`src/rtl/lut_corr_apply_pkg.sv`:
```
// Shared defaults, FSM encoding and saturation helpers for the LUT correction
// apply stage.
package lut_corr_apply_pkg;

  localparam int RAW_W_DEF = 13;
  localparam int LUT_W_DEF = 21;
  localparam int FRAC_DEF  = 7;
  localparam int LAT_DEF   = 2;
  localparam int N_CH      = 4;

  typedef enum logic [1:0] {
    ST_IDLE   = 2'd0,
    ST_ACTIVE = 2'd1,
    ST_DONE   = 2'd2
  } state_t;

  function automatic int sat_max(input int w);
    return (1 << (w - 1)) - 1;
  endfunction

  function automatic int sat_min(input int w);
    return -(1 << (w - 1));
  endfunction

endpackage

```
`src/rtl/lut_corr_apply_chan.sv`:
```
// One channel: round the LUT word to integer LSBs, subtract it from the aligned
// raw sample, clamp to the raw range and register the result with its sat flag.
module corr_sat_chan
  import lut_corr_apply_pkg::*;
#(
  parameter int RAW_W = RAW_W_DEF,
  parameter int LUT_W = LUT_W_DEF,
  parameter int FRAC  = FRAC_DEF
) (
  input  logic                    clk,
  input  logic                    rst,
  input  logic                    en_i,
  input  logic                    corr_en_i,
  input  logic signed [RAW_W-1:0] raw_i,
  input  logic signed [LUT_W-1:0] lut_i,
  output logic signed [RAW_W-1:0] corr_o,
  output logic                    sat_o
);

  localparam logic signed [LUT_W:0]   ROUND = (LUT_W+1)'(1 << (FRAC - 1));
  localparam logic signed [LUT_W+1:0] MAX_W = (LUT_W+2)'(sat_max(RAW_W));
  localparam logic signed [LUT_W+1:0] MIN_W = (LUT_W+2)'(sat_min(RAW_W));
  localparam logic signed [RAW_W-1:0] MAX_R = RAW_W'(sat_max(RAW_W));
  localparam logic signed [RAW_W-1:0] MIN_R = RAW_W'(sat_min(RAW_W));

  logic signed [LUT_W:0]   lut_ext;
  logic signed [LUT_W:0]   corr_lsb;
  logic signed [LUT_W+1:0] raw_ext;
  logic signed [LUT_W+1:0] diff;
  logic signed [RAW_W-1:0] corr_d, corr_q;
  logic                    sat_d, sat_q;

  // One guard bit keeps lut + half-LSB from wrapping before the shift.
  assign lut_ext  = {lut_i[LUT_W-1], lut_i};
  assign corr_lsb = (lut_ext + ROUND) >>> FRAC;
  assign raw_ext  = {{(LUT_W+2-RAW_W){raw_i[RAW_W-1]}}, raw_i};
  assign diff     = raw_ext - {corr_lsb[LUT_W], corr_lsb};

  always_comb begin
    corr_d = diff[RAW_W-1:0];
    sat_d  = 1'b0;
    if (!corr_en_i) begin
      corr_d = raw_i;
    end else if (diff > MAX_W) begin
      corr_d = MAX_R;
      sat_d  = 1'b1;
    end else if (diff < MIN_W) begin
      corr_d = MIN_R;
      sat_d  = 1'b1;
    end
  end

  always_ff @(posedge clk or posedge rst) begin
    if (rst) begin
      corr_q <= '0;
      sat_q  <= 1'b0;
    end else if (en_i) begin
      corr_q <= corr_d;
      sat_q  <= sat_d;
    end
  end

  assign corr_o = corr_q;
  assign sat_o  = sat_q;

endmodule

```
`src/rtl/lut_corr_apply.sv`:
```
// Aligns raw BPM I/Q with the LUT read latency, applies the correction per
// channel inside a triggered window and reports per-window saturation.
//   state  | meaning
//   IDLE   | waiting for the delayed trig
//   ACTIVE | emitting window samples, accumulating sat flags
//   DONE   | one-cycle win_done, latch sat_status
module lut_corr_apply
  import lut_corr_apply_pkg::*;
#(
  parameter int RAW_W = RAW_W_DEF,
  parameter int LUT_W = LUT_W_DEF,
  parameter int FRAC  = FRAC_DEF,
  parameter int LAT   = LAT_DEF
) (
  input  logic                    clk,
  input  logic                    rst,
  input  logic                    trig,
  input  logic [7:0]              win_len,
  input  logic                    corr_en,
  input  logic signed [RAW_W-1:0] bpm1_i_raw,
  input  logic signed [RAW_W-1:0] bpm1_q_raw,
  input  logic signed [RAW_W-1:0] bpm2_i_raw,
  input  logic signed [RAW_W-1:0] bpm2_q_raw,
  input  logic signed [LUT_W-1:0] bpm1_i_lut_out,
  input  logic signed [LUT_W-1:0] bpm1_q_lut_out,
  input  logic signed [LUT_W-1:0] bpm2_i_lut_out,
  input  logic signed [LUT_W-1:0] bpm2_q_lut_out,
  output logic signed [RAW_W-1:0] bpm1_i_corr,
  output logic signed [RAW_W-1:0] bpm1_q_corr,
  output logic signed [RAW_W-1:0] bpm2_i_corr,
  output logic signed [RAW_W-1:0] bpm2_q_corr,
  output logic                    corr_valid,
  output logic                    win_done,
  output logic [3:0]              sat_status,
  output logic                    overrun
);

  logic signed [RAW_W-1:0] raw_in   [N_CH];
  logic signed [LUT_W-1:0] lut_in   [N_CH];
  logic signed [RAW_W-1:0] corr_out [N_CH];
  logic signed [RAW_W-1:0] raw_dly_q [N_CH][LAT];
  logic [LAT-1:0]          trig_dly_q;
  logic                    trig_al;
  logic [N_CH-1:0]         sat_vec;
  logic                    chan_en;

  state_t     state_q, state_d;
  logic [7:0] cnt_q, cnt_d;
  logic [3:0] acc_q, acc_d;
  logic [3:0] sat_status_q, sat_status_d;
  logic       overrun_q, overrun_d;

  assign raw_in[0] = bpm1_i_raw;
  assign raw_in[1] = bpm1_q_raw;
  assign raw_in[2] = bpm2_i_raw;
  assign raw_in[3] = bpm2_q_raw;
  assign lut_in[0] = bpm1_i_lut_out;
  assign lut_in[1] = bpm1_q_lut_out;
  assign lut_in[2] = bpm2_i_lut_out;
  assign lut_in[3] = bpm2_q_lut_out;

  always_ff @(posedge clk or posedge rst) begin
    if (rst) begin
      trig_dly_q <= '0;
      for (int c = 0; c < N_CH; c++)
        for (int s = 0; s < LAT; s++)
          raw_dly_q[c][s] <= '0;
    end else begin
      trig_dly_q <= {trig_dly_q[LAT-2:0], trig};
      for (int c = 0; c < N_CH; c++) begin
        raw_dly_q[c][0] <= raw_in[c];
        for (int s = 1; s < LAT; s++)
          raw_dly_q[c][s] <= raw_dly_q[c][s-1];
      end
    end
  end

  assign trig_al = trig_dly_q[LAT-1];

  // Channel registers load only for samples that belong to the window, so the
  // outputs hold their last value everywhere else.
  assign chan_en = (state_d == ST_ACTIVE);

  for (genvar g = 0; g < N_CH; g++) begin : g_chan
    corr_sat_chan #(
      .RAW_W(RAW_W),
      .LUT_W(LUT_W),
      .FRAC (FRAC)
    ) u_chan (
      .clk      (clk),
      .rst      (rst),
      .en_i     (chan_en),
      .corr_en_i(corr_en),
      .raw_i    (raw_dly_q[g][LAT-1]),
      .lut_i    (lut_in[g]),
      .corr_o   (corr_out[g]),
      .sat_o    (sat_vec[g])
    );
  end

  always_comb begin
    state_d      = state_q;
    cnt_d        = cnt_q;
    acc_d        = acc_q;
    sat_status_d = sat_status_q;
    overrun_d    = overrun_q;
    unique case (state_q)
      ST_IDLE: begin
        if (trig_al) begin
          cnt_d   = win_len;
          acc_d   = '0;
          state_d = (win_len == 8'd0) ? ST_DONE : ST_ACTIVE;
        end
      end
      ST_ACTIVE: begin
        acc_d = acc_q | sat_vec;
        cnt_d = cnt_q - 8'd1;
        if (cnt_q == 8'd1) state_d = ST_DONE;
        if (trig_al) overrun_d = 1'b1;
      end
      ST_DONE: begin
        sat_status_d = acc_q;
        state_d      = ST_IDLE;
        if (trig_al) overrun_d = 1'b1;
      end
      default: state_d = ST_IDLE;
    endcase
  end

  always_ff @(posedge clk or posedge rst) begin
    if (rst) begin
      state_q      <= ST_IDLE;
      cnt_q        <= '0;
      acc_q        <= '0;
      sat_status_q <= '0;
      overrun_q    <= 1'b0;
    end else begin
      state_q      <= state_d;
      cnt_q        <= cnt_d;
      acc_q        <= acc_d;
      sat_status_q <= sat_status_d;
      overrun_q    <= overrun_d;
    end
  end

  assign bpm1_i_corr = corr_out[0];
  assign bpm1_q_corr = corr_out[1];
  assign bpm2_i_corr = corr_out[2];
  assign bpm2_q_corr = corr_out[3];
  assign corr_valid  = (state_q == ST_ACTIVE);
  assign win_done    = (state_q == ST_DONE);
  assign sat_status  = sat_status_q;
  assign overrun     = overrun_q;

endmodule

```
`config.mk`:
```
export PLATFORM = asap7
export DESIGN_NAME = lut_corr_apply
export DESIGN_NICKNAME = d
export VERILOG_FILES = /design/src/rtl/lut_corr_apply_pkg.sv /design/src/rtl/lut_corr_apply_chan.sv /design/src/rtl/lut_corr_apply.sv
export SDC_FILE = /design/constraint.sdc
export NUM_CORES = 1
export LEC_CHECK = 0
export BUFFER_PORTS_ARGS = -buffer_cell BUFx4_ASAP7_75t_R
export CAP_MARGIN = 40
export CORE_UTILIZATION = 53
export CORNER = TC
export DETAILED_ROUTE_END_ITERATION = 7
export GPL_TIMING_DRIVEN = 0
export PLACE_DENSITY = 0.84
export SETUP_SLACK_MARGIN = 15.0
export SLEW_MARGIN = 20
export SYNTH_ARGS = -nofsm -noshare
export SYNTH_HDL_FRONTEND = slang
export SYNTH_SLANG_ARGS = --single-unit
```
`constraint.sdc`:
```
# times in ps, capacitances in fF
create_clock -name clk -period 690 [get_ports clk]
set_clock_uncertainty 15 [all_clocks]
set_input_delay 138 -clock clk [delete_from_list [all_inputs] [get_ports clk]]
set_output_delay 138 -clock clk [all_outputs]
set_load 1 [all_outputs]
```
`asap7_excerpts/config.mk`:
```
# Some lines of asap7/config.mk
# The design's config.mk overrides what is set with ?=.
export DONT_USE_CELLS          = *x1p*_ASAP7* *xp*_ASAP7*
export DONT_USE_CELLS          += SDF* ICG*
export IO_PLACER_H             ?= M4
export IO_PLACER_V             ?= M5
export MIN_ROUTING_LAYER       ?= M2
export MIN_CLK_ROUTING_LAYER   ?= M4
export MAX_ROUTING_LAYER       ?= M7
```
`asap7_excerpts/tech.lef`:
```
# Some lines of asap7/lef/asap7_tech_1x_201209.lef
LAYER M1
  TYPE ROUTING ;
  DIRECTION VERTICAL ;
  PITCH 0.036 ;
  WIDTH 0.018 ;
END M1
LAYER M2
  TYPE ROUTING ;
  DIRECTION HORIZONTAL ;
  WIDTH 0.018 ;
  PITCH 0.045 0.036 ;
END M2
LAYER M3
  TYPE ROUTING ;
  DIRECTION VERTICAL ;
  PITCH 0.036 ;
  WIDTH 0.018 ;
END M3
LAYER M4
  TYPE ROUTING ;
  DIRECTION HORIZONTAL ;
  PITCH 0.048 ;
  WIDTH 0.024 ;
END M4
LAYER M5
  TYPE ROUTING ;
  DIRECTION VERTICAL ;
  PITCH 0.048 ;
  WIDTH 0.024 ;
END M5
LAYER M6
  TYPE ROUTING ;
  DIRECTION HORIZONTAL ;
  PITCH 0.064 ;
  WIDTH 0.032 ;
END M6
LAYER M7
  TYPE ROUTING ;
  DIRECTION VERTICAL ;
  PITCH 0.064 ;
  WIDTH 0.032 ;
  TYPE ROUTING ;
  DIRECTION VERTICAL ;
END M7
# Some lines of asap7/lef/asap7sc7p5t_28_R_1x_220121a.lef
SITE asap7sc7p5t
  CLASS CORE ;
  SIZE 0.054 BY 0.270 ;
END asap7sc7p5t
```
`asap7_excerpts/setRC.tcl`:
```
# Some lines of asap7/setRC.tcl
# Resistance in kohm and capacitance in fF, per um of wire. Final timing uses extracted values instead.
set_layer_rc -layer M2 -resistance 4.62311E-02 -capacitance 1.84542E-01
set_layer_rc -layer M3 -resistance 3.63251E-02 -capacitance 1.53955E-01
set_layer_rc -layer M4 -resistance 2.03083E-02 -capacitance 1.89434E-01
set_layer_rc -layer M5 -resistance 1.93005E-02 -capacitance 1.71593E-01
set_layer_rc -layer M6 -resistance 1.18619E-02 -capacitance 1.76146E-01
set_layer_rc -layer M7 -resistance 1.25311E-02 -capacitance 1.47030E-01
set_wire_rc -signal -resistance 3.23151E-02 -capacitance 1.73323E-01
set_wire_rc -clock -resistance 5.13971E-02 -capacitance 1.44549E-01
```
`asap7_excerpts/cells.lib`:
```
/* Excerpt of the cell library that the flow read, with its values unchanged. Cells: for some kinds
   of gate, the type with the most total area after synthesis (run 1). Some cells of the worst setup
   path after layout (run 1) are included. Some of that path's arcs have their delay table, with
   only the index points near the path's slews and loads. Where several tables fit an arc's edges,
   the slowest sets its delay; tables that set no delay on this path are left out. Units and nominal
   conditions, the same in each file, are given once. Everything else is left out. */
/* asap7/lib/NLDM/asap7sc7p5t_AO_RVT_TT_nldm_211120.lib.gz */
library (asap7sc7p5t_AO_RVT_TT_nldm_211120) {
  delay_model : table_lookup;
  capacitive_load_unit (1,ff);
  leakage_power_unit : "1pW";
  time_unit : "1ps";
  voltage_unit : "1V";
  nom_temperature : 25;
  nom_voltage : 0.7;
  operating_conditions (PVT_0P7V_25C) {
    process : 1;
    temperature : 25;
    voltage : 0.7;
  }
  cell (AO21x1_ASAP7_75t_R) {
    area : 0.08748;
    leakage_power () {
      value : 121.333;
    }
    pin (Y) {
      direction : output;
      function : "(A1 * A2) + (B)";
    }
    pin (A1) {
      direction : input;
      capacitance : 0.556025;
    }
    pin (A2) {
      direction : input;
      capacitance : 0.57002;
    }
    pin (B) {
      direction : input;
      capacitance : 0.570737;
    }
  }
}
/* asap7/lib/NLDM/asap7sc7p5t_INVBUF_RVT_TT_nldm_220122.lib.gz */
library (asap7sc7p5t_INVBUF_RVT_TT_nldm_211120) {
  lu_table_template (delay_template_7x7_x1) {
    variable_1 : input_net_transition;
    variable_2 : total_output_net_capacitance;
  }
  cell (BUFx6f_ASAP7_75t_R) {
    area : 0.1458;
    pin (Y) {
      direction : output;
      function : "A";
      timing () {
        related_pin : "A";
        timing_sense : positive_unate;
        timing_type : combinational;
        cell_fall (delay_template_7x7_x1) {
          index_1 ("10, 20, 40");
          index_2 ("5.76, 11.52, 23.04");
          values ( \
            "19.9362, 23.7036, 30.4251", \
            "23.4789, 27.2467, 33.9522", \
            "29.6023, 33.501, 40.2615" \
          );
        }
      }
    }
    pin (A) {
      direction : input;
      capacitance : 1.20287;
    }
  }
  cell (INVx1_ASAP7_75t_R) {
    area : 0.04374;
    leakage_power () {
      value : 51.1588;
    }
    pin (Y) {
      direction : output;
      function : "!A";
    }
    pin (A) {
      direction : input;
      capacitance : 0.619928;
    }
  }
}
/* asap7/lib/NLDM/asap7sc7p5t_OA_RVT_TT_nldm_211120.lib.gz */
library (asap7sc7p5t_OA_RVT_TT_nldm_211120) {
  lu_table_template (delay_template_7x7_x1) {
    variable_1 : input_net_transition;
    variable_2 : total_output_net_capacitance;
  }
  cell (OA211x2_ASAP7_75t_R) {
    area : 0.11664;
    pin (Y) {
      direction : output;
      function : "(A1 * B * C) + (A2 * B * C)";
      timing () {
        related_pin : "A1";
        timing_sense : positive_unate;
        timing_type : combinational;
        cell_fall (delay_template_7x7_x1) {
          index_1 ("10, 20");
          index_2 ("1.44, 2.88");
          values ( \
            "32.9037, 36.8356", \
            "35.2463, 39.199" \
          );
        }
      }
    }
    pin (A1) {
      direction : input;
      capacitance : 0.488092;
    }
    pin (A2) {
      direction : input;
      capacitance : 0.516908;
    }
    pin (B) {
      direction : input;
      capacitance : 0.393812;
    }
    pin (C) {
      direction : input;
      capacitance : 0.404454;
    }
  }
}
/* asap7/lib/NLDM/asap7sc7p5t_SEQ_RVT_TT_nldm_220123.lib */
library (asap7sc7p5t_SEQ_RVT_TT_nldm_220123) {
  cell (DFFASRHQNx1_ASAP7_75t_R) {
    area : 0.37908;
    leakage_power () {
      value : 288.555;
    }
    pin (QN) {
      direction : output;
      function : "IQN";
    }
    pin (CLK) {
      direction : input;
      capacitance : 0.462899;
    }
    pin (D) {
      direction : input;
      capacitance : 0.561679;
    }
    pin (RESETN) {
      direction : input;
      capacitance : 0.73979;
    }
    pin (SETN) {
      direction : input;
      capacitance : 1.07945;
    }
    ff (IQN,IQNN) {
      clear : "!SETN";
      clocked_on : "CLK";
      next_state : "!D";
      preset : "!RESETN";
    }
  }
}
/* asap7/lib/NLDM/asap7sc7p5t_SIMPLE_RVT_TT_nldm_211120.lib.gz */
library (asap7sc7p5t_SIMPLE_RVT_TT_nldm_211120) {
  lu_table_template (delay_template_7x7_x1) {
    variable_1 : input_net_transition;
    variable_2 : total_output_net_capacitance;
  }
  cell (AND2x4_ASAP7_75t_R) {
    area : 0.1458;
    pin (Y) {
      direction : output;
      function : "(A * B)";
      timing () {
        related_pin : "B";
        timing_sense : positive_unate;
        timing_type : combinational;
        cell_fall (delay_template_7x7_x1) {
          index_1 ("5, 10, 20, 40");
          index_2 ("2.88, 5.76, 11.52");
          values ( \
            "18.3162, 21.3482, 26.6195", \
            "19.9531, 23.0185, 28.2811", \
            "23.5853, 26.6441, 31.7598", \
            "29.9107, 33.0329, 38.357" \
          );
        }
      }
    }
    pin (A) {
      direction : input;
      capacitance : 1.02282;
    }
    pin (B) {
      direction : input;
      capacitance : 0.986417;
    }
  }
  cell (FAx1_ASAP7_75t_R) {
    area : 0.20412;
    pin (CON) {
      direction : output;
      function : "(!A * !B) + (!A * !CI) + (!B * !CI)";
      timing () {
        related_pin : "A";
        timing_sense : negative_unate;
        timing_type : combinational;
        when : "(!B * CI)";
        cell_fall (delay_template_7x7_x1) {
          index_1 ("10, 20, 40, 80");
          index_2 ("1.44, 2.88, 5.76");
          values ( \
            "20.398, 28.7557, 45.3669", \
            "22.9261, 31.3277, 47.9456", \
            "27.4998, 36.1978, 52.8361", \
            "34.4601, 44.5073, 62.4114" \
          );
        }
      }
    }
    pin (SN) {
      direction : output;
      function : "(A * B * !CI) + (A * !B * CI) + (!A * B * CI) + (!A * !B * !CI)";
    }
    pin (A) {
      direction : input;
      capacitance : 1.82696;
    }
    pin (B) {
      direction : input;
      capacitance : 1.99671;
    }
    pin (CI) {
      direction : input;
      capacitance : 1.49446;
    }
  }
  cell (XNOR2x2_ASAP7_75t_R) {
    area : 0.16038;
    leakage_power () {
      value : 236.537;
    }
    pin (Y) {
      direction : output;
      function : "(A * B) + (!A * !B)";
      timing () {
        related_pin : "A";
        timing_sense : negative_unate;
        timing_type : combinational;
        when : "!B";
        cell_fall (delay_template_7x7_x1) {
          index_1 ("10, 20");
          index_2 ("1.44, 2.88");
          values ( \
            "35.4331, 39.0641", \
            "38.5392, 42.1549" \
          );
        }
      }
    }
    pin (A) {
      direction : input;
      capacitance : 0.972655;
    }
    pin (B) {
      direction : input;
      capacitance : 0.940348;
    }
  }
}
```
-- After elaboration in Yosys (flattened, before gate mapping)
Index checks and enable logic that the tools add are counted.
- flip-flop bits (word level): 181
- bits of input ports: 148
- output and inout port bits: 59
- logic and storage cells: 83
- add/subtract/negate cells: 9
- order comparisons: 8
- equality and inequality tests: 5
- mux-type cells: 32
- bitwise logic cells: 1
- reduce and logical (&&, ||, !) cells: 6
- operators by type and width (operator ; count):
    two-way mux 13 bit ; 12
    > comparator 23 x 13 -> 1 bit (second input constant) ; 4
    less-than comparator 23 x 13 -> 1 bit (second input constant) ; 4
    adder 21 x 8 -> 22 bit (second input constant) ; 4
    subtractor 13 x 15 -> 16 bit ; 4
    case mux 8 bit (2 select lines) ; 1
    two-way mux 1 bit ; 12
    == test 8 x 1 -> 1 bit (second input constant) ; 1
    zero test 8 bit ; 1
    two-way mux 8 bit ; 1
    case mux 4 bit (2 select lines) ; 1
    subtractor 8 x 1 -> 8 bit (second input constant) ; 1
    two-way mux 2 bit ; 3
    == test 2 x 1 -> 1 bit (second input constant) ; 2
    two-way mux 4 bit ; 1
    bitwise OR 4 bit ; 1
    case mux 2 bit (2 select lines) ; 1
    AND reduction 2 bit ; 2
    == test 2 bit (second input constant) ; 1
    zero test 2 bit ; 1
    inequality test 2 bit (second input constant) ; 1
    nonzero test 2 bit ; 1
    OR reduction 2 bit ; 1

-- Depth between registers and ports, before layout
Gate-level depths: netlist (run 1).
- depth in word-level cells: 6
- mapped depth: 18
- mapped depth without buffers: 17

-- Hierarchy
A second synthesis (run 1) with hierarchy kept.
- cells, all modules: 1474
- area total of the unflattened synthesis: 201.977 um^2
- by module, submodules not included (module ; instances ; cells each ; area an instance (um^2) ; sequential area each (um^2)):
    corr_sat_chan ; 4 ; 290 ; 35.488 ; 5.307
    lut_corr_apply ; 1 ; 314 ; 60.026 ; 47.385

-- Least setup slack after synthesis (run 1)
No wires, ideal clock.
- path kind: input to register
- start: input port bpm2_q_lut_out[6]
- end: register g_chan[3].u_chan.corr_q[4]
- setup time: 27.3 ps
- arrival: 660.1 ps
- path slack: -12.5 ps
- cell stages on the path: 18
- path through: XOR2x2 -> AND2x2 -> FAx1 -> FAx1 -> INVx1 -> FAx1 -> AO21x1 -> OA211x2 -> AO21x1 -> AND5x1 -> OR3x1 -> OAI21x1 -> XNOR2x2 -> OR3x1 -> AND2x2 -> BUFx2 -> OA211x2 -> OAI22x1
- longest elaborated chain between the ends: 6
- elaborated cells between the ends (all ways): 7
- those cells by class: add/sub: 2; order compare: 2; mux: 3
- RTL lines (item ; line ; RTL):
    start, declared ; lut_corr_apply.sv:27 ; input logic signed [LUT_W-1:0] bpm2_q_lut_out,
    adder 21 x 8 -> 22 bit * ; lut_corr_apply_chan.sv:35 ; assign corr_lsb = (lut_ext + ROUND) >>> FRAC;
    subtractor 13 x 15 -> 16 bit * ; lut_corr_apply_chan.sv:37 ; assign diff = raw_ext - {corr_lsb[LUT_W], corr_lsb};
    less-than comparator 23 x 13 -> 1 bit ; lut_corr_apply_chan.sv:47 ; end else if (diff < MIN_W) begin
    two-way mux 13 bit ; lut_corr_apply_chan.sv:47 ;
    two-way mux 13 bit * ; lut_corr_apply_chan.sv:44 ; end else if (diff > MAX_W) begin
    two-way mux 13 bit * ; lut_corr_apply_chan.sv:42 ; if (!corr_en_i) begin
    end signal, assigned ; lut_corr_apply_chan.sv:58 ; corr_q <= corr_d;
    end, declared ; lut_corr_apply_chan.sv:30 ; logic signed [RAW_W-1:0] corr_d, corr_q;
Every way passes the cells marked *; elsewhere a longest branch is shown, timed or not.
A chain may end at the register's enable or synchronous reset.

-- Worst setup path after layout (run 1)
- start: input port bpm2_q_lut_out[6]
- end: register g_chan[3].u_chan.corr_q[9]
The elaborated chain is that of the path after synthesis.

-- The excerpt's cells in the synthesized netlist (run 1)
- cells by type (cell type ; count ; total area (um^2)):
    DFFASRHQNx1 ; 181 ; 68.613
    XNOR2x2 ; 107 ; 17.161
    INVx1 ; 203 ; 8.879
    AO21x1 ; 94 ; 8.223
    OA211x2 ; 54 ; 6.299
    FAx1 ; 9 ; 1.837
    BUFx6f ; 5 ; 0.729
    other types (45) ; 688 ; 76.326
    all cells ; 1341 ; 188.067

-- Worst setup path after layout (run 1), arc by arc
Extracted parasitics: loads include the wires, and delays are computed at the effective capacitance, not at the whole load.
- path kind: input to register
- input arrival: 138.0 ps
- arc by arc (cell type ; timing arc ; edge in and out ; wire delay to the input (ps) ; input slew (ps) ; output load (fF) ; arc delay (ps) ; arrival at the output (ps)):
    BUFx4 ; A to Y ; fall to fall ; 0.0 ; 0.1 ; 5.87 ; 27.8 ; 165.8
    XOR2x2 ; B to Y ; fall to fall ; 1.5 ; 19.3 ; 2.51 ; 32.7 ; 200.0
    AND2x4 ; B to Y ; fall to fall ; 0.3 ; 15.8 ; 2.04 ; 21.1 ; 221.4
    FAx1 ; B to CON ; fall to rise ; 0.1 ; 9.1 ; 2.00 ; 32.0 ; 253.5
    FAx1 ; A to CON ; rise to fall ; 0.1 ; 56.6 ; 2.13 ; 34.8 ; 288.4
    INVx1 ; A to Y ; fall to rise ; 0.2 ; 44.3 ; 3.31 ; 31.0 ; 319.6
    FAx1 ; A to CON ; rise to fall ; 0.4 ; 38.9 ; 4.93 ; 47.5 ; 367.5
    AO21x1 ; A1 to Y ; fall to fall ; 0.7 ; 76.0 ; 0.54 ; 35.9 ; 404.0
    OA211x2 ; C to Y ; fall to fall ; 0.0 ; 10.3 ; 0.73 ; 36.7 ; 440.8
    AO21x1 ; A1 to Y ; fall to fall ; 0.1 ; 13.0 ; 2.01 ; 27.2 ; 468.1
    AND5x1 ; A to Y ; fall to fall ; 0.1 ; 19.5 ; 0.69 ; 23.7 ; 491.9
    OR3x1 ; B to Y ; fall to fall ; 0.1 ; 8.9 ; 1.93 ; 33.8 ; 525.7
    OAI21x1 ; A2 to Y ; fall to rise ; 0.4 ; 20.8 ; 1.00 ; 15.5 ; 541.6
    XNOR2x2 ; A to Y ; rise to fall ; 0.1 ; 17.8 ; 1.62 ; 38.2 ; 579.9
    OR3x1 ; A to Y ; fall to fall ; 0.2 ; 12.7 ; 2.11 ; 33.7 ; 613.8
    AND2x2 ; B to Y ; fall to fall ; 0.4 ; 22.0 ; 1.82 ; 25.8 ; 640.0
    BUFx6f ; A to Y ; fall to fall ; 0.1 ; 12.0 ; 6.93 ; 21.0 ; 661.2
    OA211x2 ; A1 to Y ; fall to fall ; 1.3 ; 13.8 ; 1.25 ; 33.2 ; 695.7
    OAI22x1 ; B1 to Y ; fall to rise ; 0.2 ; 14.7 ; 0.80 ; 15.0 ; 710.8
- arrival: 710.9 ps
- required time: 734.1 ps
- path slack: 23.1 ps

==> qor.yml, run 1 <==
post-route-period-util_pct: 96.6
dpl_cell_area_um2: 220
netlist_area_um2: 188
die_area_um2: 434
reg2reg_from: "raw_dly_q[0]"
cts_inserted_buffers: 17
vias: 13558
worstPathBufferInverterCount: 3
hold_path.class: "register to register"
wl_per_cell_um: 2.06
start_util_pct: 53.7
yosys.area.top_type: "DFFASRHQNx1"
nNetsFinal: 1874
finalHoldViolations: 0
grt_pass1_wl_um: 6130
end_kind: "register"
grt.total_usage_pct: 10.8
async_reset_ff_share_pct: 100
synth-seq-cells: 181
multi_input_area_um2: 105
final_area_um2: 226
worst_pin_slew_ps: 122
whs_ps: 26.2
max_stage_delay_ps: 48
p_leak_nw: 161
slowest_stage: "FAx1"
drt_iter0_markers: 315
cp-start-kind: "input pin"
cts.clk_slew.worst_paths_ps: 18
crit_arrival_ps: 711
yosysWarnings: 1
worstReg2RegEnd: "g_chan[3].u_chan.corr_o[9]"
setup_tns_ps: 0
cts_tree: "built"
place_inst: 1833
critPathRequiredTime_ps: 734
syn_avg_cell_area_um2: 0.140
io_pins: 207
synth.distinct_cells: 52
dpl.hpwl_um: 3080
post-place-ws_ps: -69.9
setup_ws_ps: 23.1
ctsHoldBuffers: 0
syn2layout_area_growth_pct: 20.2
postLayoutCoreUtil_pct: 64.6
ant_nets: 0
path_cells: "BUFx4 -> XOR2x2 -> AND2x4 -> FAx1 -> FAx1 -> INVx1 -> FAx1 -> AO21x1 -> OA211x2 -> AO21x1 -> AND5x1 -> OR3x1 -> OAI21x1 -> XNOR2x2 -> OR3x1 -> AND2x2 -> BUFx6f -> OA211x2 -> OAI22x1"
min_from: "raw_dly_q[23]"
status: "finished, final reports clean"
insertion_delay_ps: 88
clock_tree.buffer_depth: 2
critPathKind: "input pin to register"
cts_htree_levels: 4
p_per_area_nw_per_um2: 3720
core_area_um2: 350
rows: 69
cpMostUsedCell: "FAx1"
grt_pass1_vias: 12592
insertedDiodeCount: 0
cap_violations: 0
max-vdd-ir-drop_v: 0.00166
fp.dieW_um: 20.8
grt-ovfl-total: 0
drt_wl_total_um: 3850
ff2ff_path_depth: 17
nFillCells: 1727
r2r_slack_ps: 61
crit_family: "compound AO/OA/AOI/OAI gates"
setup_viol: 0
first_pass_iters: 6
synthFlopType: "DFFASRHQNx1"
drv_slew: 0
hold_depth: 1
drc: 0
drive_above_1_share_pct: 37.5
syn_inst: 1341
die_y_um: 20.8
synth_area_leaders: "DFFASRHQNx1 36%, XNOR2x2 9.1%, INVx1 4.7%, AO21x1 4.4%, AND3x1 3.8%"
final-seq-area_um2: 68.6
cts_num_sinks: 181
grt_max_degree: 52
p_total_mw: 0.841
period_needed_ps: 667
relSlewSlack_pct: 61.9
gp_congestion: 0.571
port-buffer-count: 170
min_to: "raw_dly_q[10]"
rsz0062_at_grt: "false"
synth_top_area_share_pct: 36.5
via_per_inst: 7.26
fmax_ghz: 1.50
fin_cells: 1868
cts-root-buf: "BUFx4"
yosysSeqAreaShare_pct: 36.5
critPathMaxFanout: 10
-- synthesized netlist by cell type (all sizes together), types with 27 or more instances --
| cell | instances |
|---|---|
| INV | 203 |
| XOR2 | 27 |
| OA211 | 54 |
| NAND2 | 69 |
| AO21 | 100 |
| DFFASRHQN | 181 |
| OAI22 | 27 |
| OR2 | 28 |
| AND3 | 86 |
| OA21 | 35 |
| BUF | 67 |
| AND4 | 33 |
| AND2 | 55 |
| XNOR2 | 112 |
| OR3 | 38 |
-- cell type report --
type                    count  area share, %
tie cells                 181           3.50
plain buffers              67           2.83
inverters                 203           3.95
clock buffers              21           1.68
clock inverters            11          0.858
flip-flops and latches    181           30.4
multi-input cells         889           46.5
well taps                 138           1.78
repair buffers            177           8.52
-- registers in the layout, summed over array words and instances, names as in the netlist --
signal and cells:
raw_dly_q 104, g_chan.u_chan.corr_o 52, cnt_q 8, acc_q 4, g_chan.u_chan.sat_o 4, sat_status 4, state_q 2, trig_dly_q 2
overrun 1
-- per-layer routing --
layer / track usage, % / share of wire (%) / wire [um] / vias up
M1: - / - / - / 5158
M2: 23.4 / 35 / 1330 / 7541
M3: 23.7 / 53 / 2050 / 741
M4: 2.89 / 9.1 / 352 / 118
M5: 2.32 / 3.0 / 114 / 0
M6: 0 / 0 / 0 / 0
M7: 0 / 0 / 0 / -
-- worst max path at each step --
stage,from,to,slack (ps),depth (start not counted)
final,bpm2_q_lut_out[6],g_chan[3].u_chan.corr_o[9],23,19
after global routing,bpm2_q_lut_out[6],g_chan[3].u_chan.corr_o[9],15,19
after CTS,bpm2_q_lut_out[7],g_chan[3].u_chan.corr_o[10],19,18
after detailed placement,bpm2_q_lut_out[7],g_chan[3].u_chan.corr_o[5],-70,19
after global placement,rst,raw_dly_q[50],-122,2
after floorplan,bpm1_i_lut_out[6],g_chan[0].u_chan.corr_o[1],-0.1,16
-- timing repair --
action / CTS / global route
setup buffers: 0 / 3
endpoints found under the setup margin: 0 / 9
gates resized for setup: 0 / 0
-- worst register-to-register path, stage delays in order, from the launching register on --
cell,delay (ps)
DFFASRHQNx1,72
AND2x4,30
FAx1,32
FAx1,35
INVx1,31
FAx1,48
AO21x1,37
OA211x2,37
AO21x1,27
AND5x1,24
OR3x1,34
OAI21x1,16
XNOR2x2,38
OR3x1,34
AND2x2,26
BUFx6f,21
OA211x2,35
OAI22x1,15
-- cell usage in the layout (no fill, tap or decap), drive strengths merged, types with 33 or more instances in the layout --
cell and n:
TIEHI 181, XNOR2 112, NAND2 69, BUF 265
OR3 38, AND3 86, AND4 33, OA211 54
DFFASRHQN 181, AO21 100, INV 210, AND2 55
OA21 35
-- logic make-up (layout without fill, tap and decap cells) --
group	count (synthesis)	after routing	share of synthesized area (%)
and+or+nand+nor	378	378	19.2
buffers and inverters	270	479	7.68
DFF	181	181	36.5
AOI/OAI and AO/OA	346	346	22.5
xor gates and xnor gates	139	139	11.9
adders and majority gates	26	26	2.16
other	1	181	0.0233
-- power breakdown --
| part | internal (mW) | leakage [nW] | switching [mW] |
|---|---|---|---|
| sequential | 0.279 | 32.8 | 0.0194 |
| combinational | 0.160 | 121 | 0.136 |
| clock | 0.121 | 6.89 | 0.125 |
| total | 0.560 | 161 | 0.280 |
Power figures use the tool's default switching activity.
==> inputs of run 2 (changes only) <==
- CTS_CLUSTER_SIZE: unset -> 10
- clock period: 690 -> 580 ps (I/O delays scaled with it)
==> qor.yml, run 2 (same netlist as run 1, synthesis figures left out) <==
cts_inserted_buffers: 17  # unchanged
die_area_um2: 434  # unchanged
critPathRequiredTime_ps: 628  # -106 ps
rows: 69  # unchanged
wl_per_cell_um: 2.07  # +0.50%
cts_num_sinks: 181  # unchanged
min_from: "bpm2_i_raw[12]"
violations: "setup timing"
critPathMaxFanout: 7  # -3
max-vdd-ir-drop_v: 0.00207  # +24%
drv_slew: 0  # unchanged
grt.total_usage_pct: 11.1  # +0.31 points
insertion_delay_ps: 89  # about the same
dpl.hpwl_um: 3030  # -1.6%
p_per_area_nw_per_um2: 4500  # +21%
slowest_stage: "FAx1"
rsz0062_at_grt: "true"
place_inst: 1832  # -0.055%
max_stage_delay_ps: 44  # -3 ps
start_util_pct: 53.7  # unchanged
clock_tree.buffer_depth: 2  # unchanged
cp-start-kind: "input pin"
nNetsFinal: 1915  # +2.2%
cts-root-buf: "BUFx4"
routed-wl-m3_um: 2060  # +0.49%
largest_reg_flops: 104  # unchanged
fp.dieW_um: 20.8  # unchanged
ant_nets: 0  # unchanged
reg2reg_from: "raw_dly_q[0]"
drt_iter0_markers: 369  # +17%
insertedDiodeCount: 0  # unchanged
wl_m4_um: 372  # +5.7%
gp_congestion: 0.578  # +1.3%
first_pass_iters: 4  # -2
regMostFlops: "raw_dly_q"
grt_pass1_wl_um: 6290  # +2.6%
setup_ws_ps: -29.0  # -52.2 ps
post-route-period-util_pct: 105
nFillCells: 1733  # +0.35%
die_y_um: 20.8  # unchanged
crit_arrival_ps: 657  # -54 ps
fin_cells: 1909  # +2.2%
path_cells: "BUFx12f -> NAND2x2 -> XNOR2x2 -> FAx1 -> FAx1 -> INVx1 -> FAx1 -> AO21x1 -> OA211x2 -> AO21x1 -> AND5x1 -> OR3x1 -> OAI21x1 -> XNOR2x2 -> OR3x1 -> BUFx3 -> AO22x1 -> OA211x2 -> AOI21x1"
final_common_cell: "INVx1"
p_leak_nw: 167  # +4.3%
status: "finished with violations"
worstSetupStartpoint: "bpm2_q_lut_out[6]"
fmax_ghz: 1.64
worstPathBufferInverterCount: 3  # unchanged
grt_max_degree: 63  # +21%
drive_above_1_share_pct: 39.1  # +1.6 points
period_needed_ps: 609
relSlewSlack_pct: 62.8  # +0.91 points
p_total_mw: 1.04  # +24%
cts_htree_levels: 4  # unchanged
port-buffer-count: 170  # unchanged
cts.clk_slew.worst_paths_ps: 19  # +2 ps
post-place-ws_ps: -155  # -84.6 ps
cpMostUsedCell: "FAx1"
drt_wl_total_um: 3950  # +2.7%
end_kind: "register"
io_pins: 207  # unchanged
vias: 13751  # +1.4%
crit_family: "compound AO/OA/AOI/OAI gates"
wl_m2_um: 1370  # +2.9%
cap_violations: 0  # unchanged
finalHoldViolations: 0  # unchanged
hold_path.class: "input pin to register"
grt_pass1_vias: 12922  # +2.6%
grt-ovfl-total: 0  # unchanged
via_per_inst: 7.20  # -0.75%
syn2layout_area_growth_pct: 22.7
drc: 0  # unchanged
core_area_um2: 350  # unchanged
cts_tree: "built"
setup_viol: 21  # +21
worst_pin_slew_ps: 119  # -2.92 ps
whs_ps: 18.4  # -7.88 ps
postLayoutCoreUtil_pct: 65.9  # +1.4 points
final_cell_mix: "202 x INVx1, 181 x DFFASRHQNx1, 181 x TIEHIx1"
critPathKind: "input pin to register"
[run 2: worst paths after layout]
kind / slack [ps] / depth (start not counted) / end
worst max-delay path: -29 / 19 / g_chan[3].u_chan.corr_o[0]
worst min-delay path: 18 / 1 / raw_dly_q[51]
worst max register to register: -19 / 17 / g_chan[3].u_chan.corr_o[6]
worst min register to register: 26 / 1 / raw_dly_q[37]
max in group asynchronous: 382 / 4 / raw_dly_q[3]
min in group asynchronous: 27 / 2 / raw_dly_q[63]
[run 2: cell type report]
cell class	count	area [um2]	share of cell area (%)
clock buffers	22	4.13	1.79
inverters	203	8.95	3.88
flip-flops and latches	181	68.6	29.7
multi-input cells	891	106	45.9
repair buffers	216	23.2	10.1
clock inverters	10	1.47	0.638
tie cells	181	7.92	3.43
plain buffers	67	6.40	2.77
well taps	138	4.02	1.74
[run 2: routing by layer]
metal  up-vias  share of wire, %  GRT usage (%)
M1        5243                 -              -
M2        7526                35           24.3
M3         842                52           23.7
M4         140               9.4           2.98
M5           0               3.8           3.10
M6           0                 0              0
M7           -                 0         0.0519
[run 2: stage by stage]
stage / area [um2] / setup TNS, ps
3_3_place_gp: 219 / -5982
6_report: 231 / -335
4_1_cts: 229 / -204
2_1_floorplan: 197 / -3570
5_1_grt: 231 / -495
3_5_place_dp: 220 / -6251
[run 2: report_power, final]
| part | internal (mW) | switching [mW] |
|---|---|---|
| clock network | 0.156 | 0.151 |
| registers | 0.332 | 0.0225 |
| logic | 0.207 | 0.169 |
| total | 0.696 | 0.342 |
[run 2: what timing repair did]
action                                  CTS  global route
hold buffers                              0             0
gates cloned                              4             1
endpoints found under the setup margin   52            47
pin swaps                                42            34
setup buffers                            24            16
gates resized for setup                  23             1
==> inputs of run 3 (changes only) <==
- CORE_UTILIZATION: 53 -> 54
- PLACE_DENSITY: 0.84 -> 0.85
- SYNTH_HIERARCHICAL: unset -> 1
- SYNTH_MINIMUM_KEEP_SIZE: unset -> 0
==> qor.yml, run 3 <==
syn2layout_area_growth_pct: 17.7
multi_input_area_um2: 113  # +6.1%
p_leak_nw: 168  # about the same
grt_max_degree: 42  # -33%
relSlewSlack_pct: 31.9  # -31 points
drt_iter0_markers: 379  # +2.7%
syn_avg_cell_area_um2: 0.137  # -2.3%
cap_violations: 0  # unchanged
insertedDiodeCount: 0  # unchanged
setup_viol: 0  # -100%
setup_tns_ps: 0  # +335 ps
grt.total_usage_pct: 10.8  # -0.35 points
drt_wl_total_um: 4020  # +1.6%
final_area_um2: 238  # +3.0%
cts_inserted_buffers: 17  # unchanged
status: "finished, final reports clean"
critPathKind: "input pin to register"
vias: 14683  # +6.8%
p_per_area_nw_per_um2: 6430  # +43%
via_per_inst: 7.35  # +2.0%
synth_top_area_share_pct: 34.0  # -2.5 points
worst_pin_slew_ps: 218  # +98.9 ps
clock_tree.buffer_depth: 2  # unchanged
synth.distinct_cells: 52  # unchanged
whs_ps: 18.2  # -0.136 ps
synth_area_leaders: "DFFASRHQNx1 34%, XNOR2x2 7.9%, INVx1 6.1%, AO32x1 3.6%, OA21x2 3.5%"
synth-seq-cells: 181  # unchanged
cts_num_sinks: 181  # unchanged
grt-ovfl-total: 0  # unchanged
nFillCells: 1889  # +9.0%
final_cell_mix: "280 x INVx1, 181 x DFFASRHQNx1, 181 x TIEHIx1"
period_needed_ps: 562  # -46.6 ps
drc: 0  # unchanged
ant_nets: 0  # unchanged
final-seq-area_um2: 68.6  # unchanged
regMostFlops: "raw_dly_q"
insertion_delay_ps: 89  # about the same
drv_slew: 0  # unchanged
rows: 71  # +2.9%
yosysWarnings: 36  # +35
ys_top_cells_by_count: "281 x INVx1, 181 x DFFASRHQNx1, 100 x XNOR2x2, 69 x OA21x2, 62 x AO32x1"
start_util_pct: 54.7  # +0.93 points
dpl.hpwl_um: 3260  # +7.5%
nNetsFinal: 2001  # +4.5%
drive_above_1_share_pct: 39.1  # about the same
core_area_um2: 370  # +5.6%
synthFlopType: "DFFASRHQNx1"
grt_pass1_wl_um: 6460  # +2.7%
wl_per_cell_um: 2.01  # -2.9%
crit_arrival_ps: 612  # -44 ps
cts_resized: 0  # -100%
grt_pass1_vias: 13708  # +6.1%
first_pass_iters: 6  # +2
ctsHoldBuffers: 0  # unchanged
critPathRequiredTime_ps: 630  # +2 ps
largest_reg_flops: 104  # unchanged
cts_htree_levels: 4  # unchanged
max_stage_delay_ps: 47  # +3 ps
max-vdd-ir-drop_v: 0.00261  # +26%
cts_setup_buffers: 0  # -100%
yosys.area.top_type: "DFFASRHQNx1"
fmax_ghz: 1.78  # +8.3%
die_area_um2: 455  # +4.9%
dpl_cell_area_um2: 232  # +5.6%
syn_inst: 1474  # +9.9%
gp_congestion: 0.585  # +1.1%
io_pins: 207  # unchanged
path_cells: "BUFx4 -> XNOR2x2 -> OR2x2 -> FAx1 -> INVx1 -> FAx1 -> INVx1 -> OR3x1 -> AOI22x1 -> AO31x2 -> OA211x2 -> OA21x2 -> XNOR2x1 -> OAI21x1 -> NAND2x1 -> BUFx2 -> AO21x2"
finalHoldViolations: 0  # unchanged
die_y_um: 21.3  # +2.4%
cts-root-buf: "BUFx4"
port-buffer-count: 170  # unchanged
hold_path.class: "input pin to register"
post-route-period-util_pct: 97.0  # -8.0 points
critPathMaxFanout: 10  # +3
async_reset_ff_share_pct: 100  # unchanged
cts.clk_slew.worst_paths_ps: 20  # about the same
fp.dieW_um: 21.3  # +2.4%
cp-start-kind: "input pin"
yosysSeqAreaShare_pct: 34.0  # -2.5 points
cts_tree: "built"
netlist_area_um2: 202  # +7.4%
yosysMostFrequentCell: "INVx1"
slowest_stage: "FAx1"
rsz0062_at_grt: "false"
end_kind: "register"
final_common_cell: "INVx1"
run 3: worst paths after layout:
check                                       start                         end  slack (ps)  depth (start not counted)
min in group asynchronous                     rst                    cnt_q[6]          44                          2
max in group asynchronous                     rst               raw_dly_q[83]         393                          4
worst max-delay path            bpm1_i_lut_out[7]  g_chan[0].u_chan/corr_o[7]          18                         17
worst min-delay path                bpm1_i_raw[0]               raw_dly_q[91]          18                          1
worst min register to register      raw_dly_q[93]               raw_dly_q[80]          27                          1
worst max register to register      raw_dly_q[78]  g_chan[0].u_chan/corr_o[6]          36                         16
run 3: through the flow:
stage | total power [mW] | instances | worst slack (ps) | util, %
after floorplan | 1.04 | 1650 | 12.0 | -
after global placement | 1.22 | 1962 | -50.3 | 62.6
after detailed placement | 1.24 | 1965 | -56.4 | 62.9
after CTS | 1.53 | 1996 | 30.2 | 64.3
after global routing | 1.58 | 1999 | 16.3 | 64.3
final | 1.53 | 1999 | 17.6 | 64.3
run 3: cell families after synthesis:
logic type | Yosys count | synth area share [%]
simple gates | 357 | 17.9
compound gates | 422 | 25.3
xor+xnor | 128 | 10.2
buf+inv | 349 | 10.2
flops | 181 | 34.0
fa+ha+maj | 32 | 2.37
other cells | 5 | 0.108
run 3: report_power, final:
| part | switching (mW) | internal (mW) |
|---|---|---|
| Clock | 0.142 | 0.156 |
| Sequential | 0.0312 | 0.448 |
| Combinational | 0.341 | 0.409 |
| Total | 0.515 | 1.01 |
run 3: final cells by class:
type	count	share of cell area (%)
inverters	283	5.24
plain buffers	66	3.45
clock inverters	9	0.429
clock buffers	22	1.77
flip-flops and latches	181	28.9
well taps	142	1.74
repair buffers	176	7.86
tie cells	181	3.33
multi-input cells	939	47.3
run 3: worst max-delay path: cells and delay by family:
family | cells | cell delay [ps]
AND/OR/NAND/NOR | 3 | 78
XOR/XNOR | 2 | 62
buffers and inverters | 4 | 105
AO/OA/AOI/OAI | 6 | 160
adder cells (fa/ha/maj) | 2 | 87
run 3: routing by layer:
metal | up-vias | wire length [um] | track usage [%]
M7 | - | 0 | 0
M6 | 0 | 0 | 0
M5 | 2 | 157 | 3.41
M4 | 128 | 431 | 3.17
M3 | 847 | 2060 | 22.7
M2 | 8082 | 1360 | 23.2
M1 | 5624 | - | -
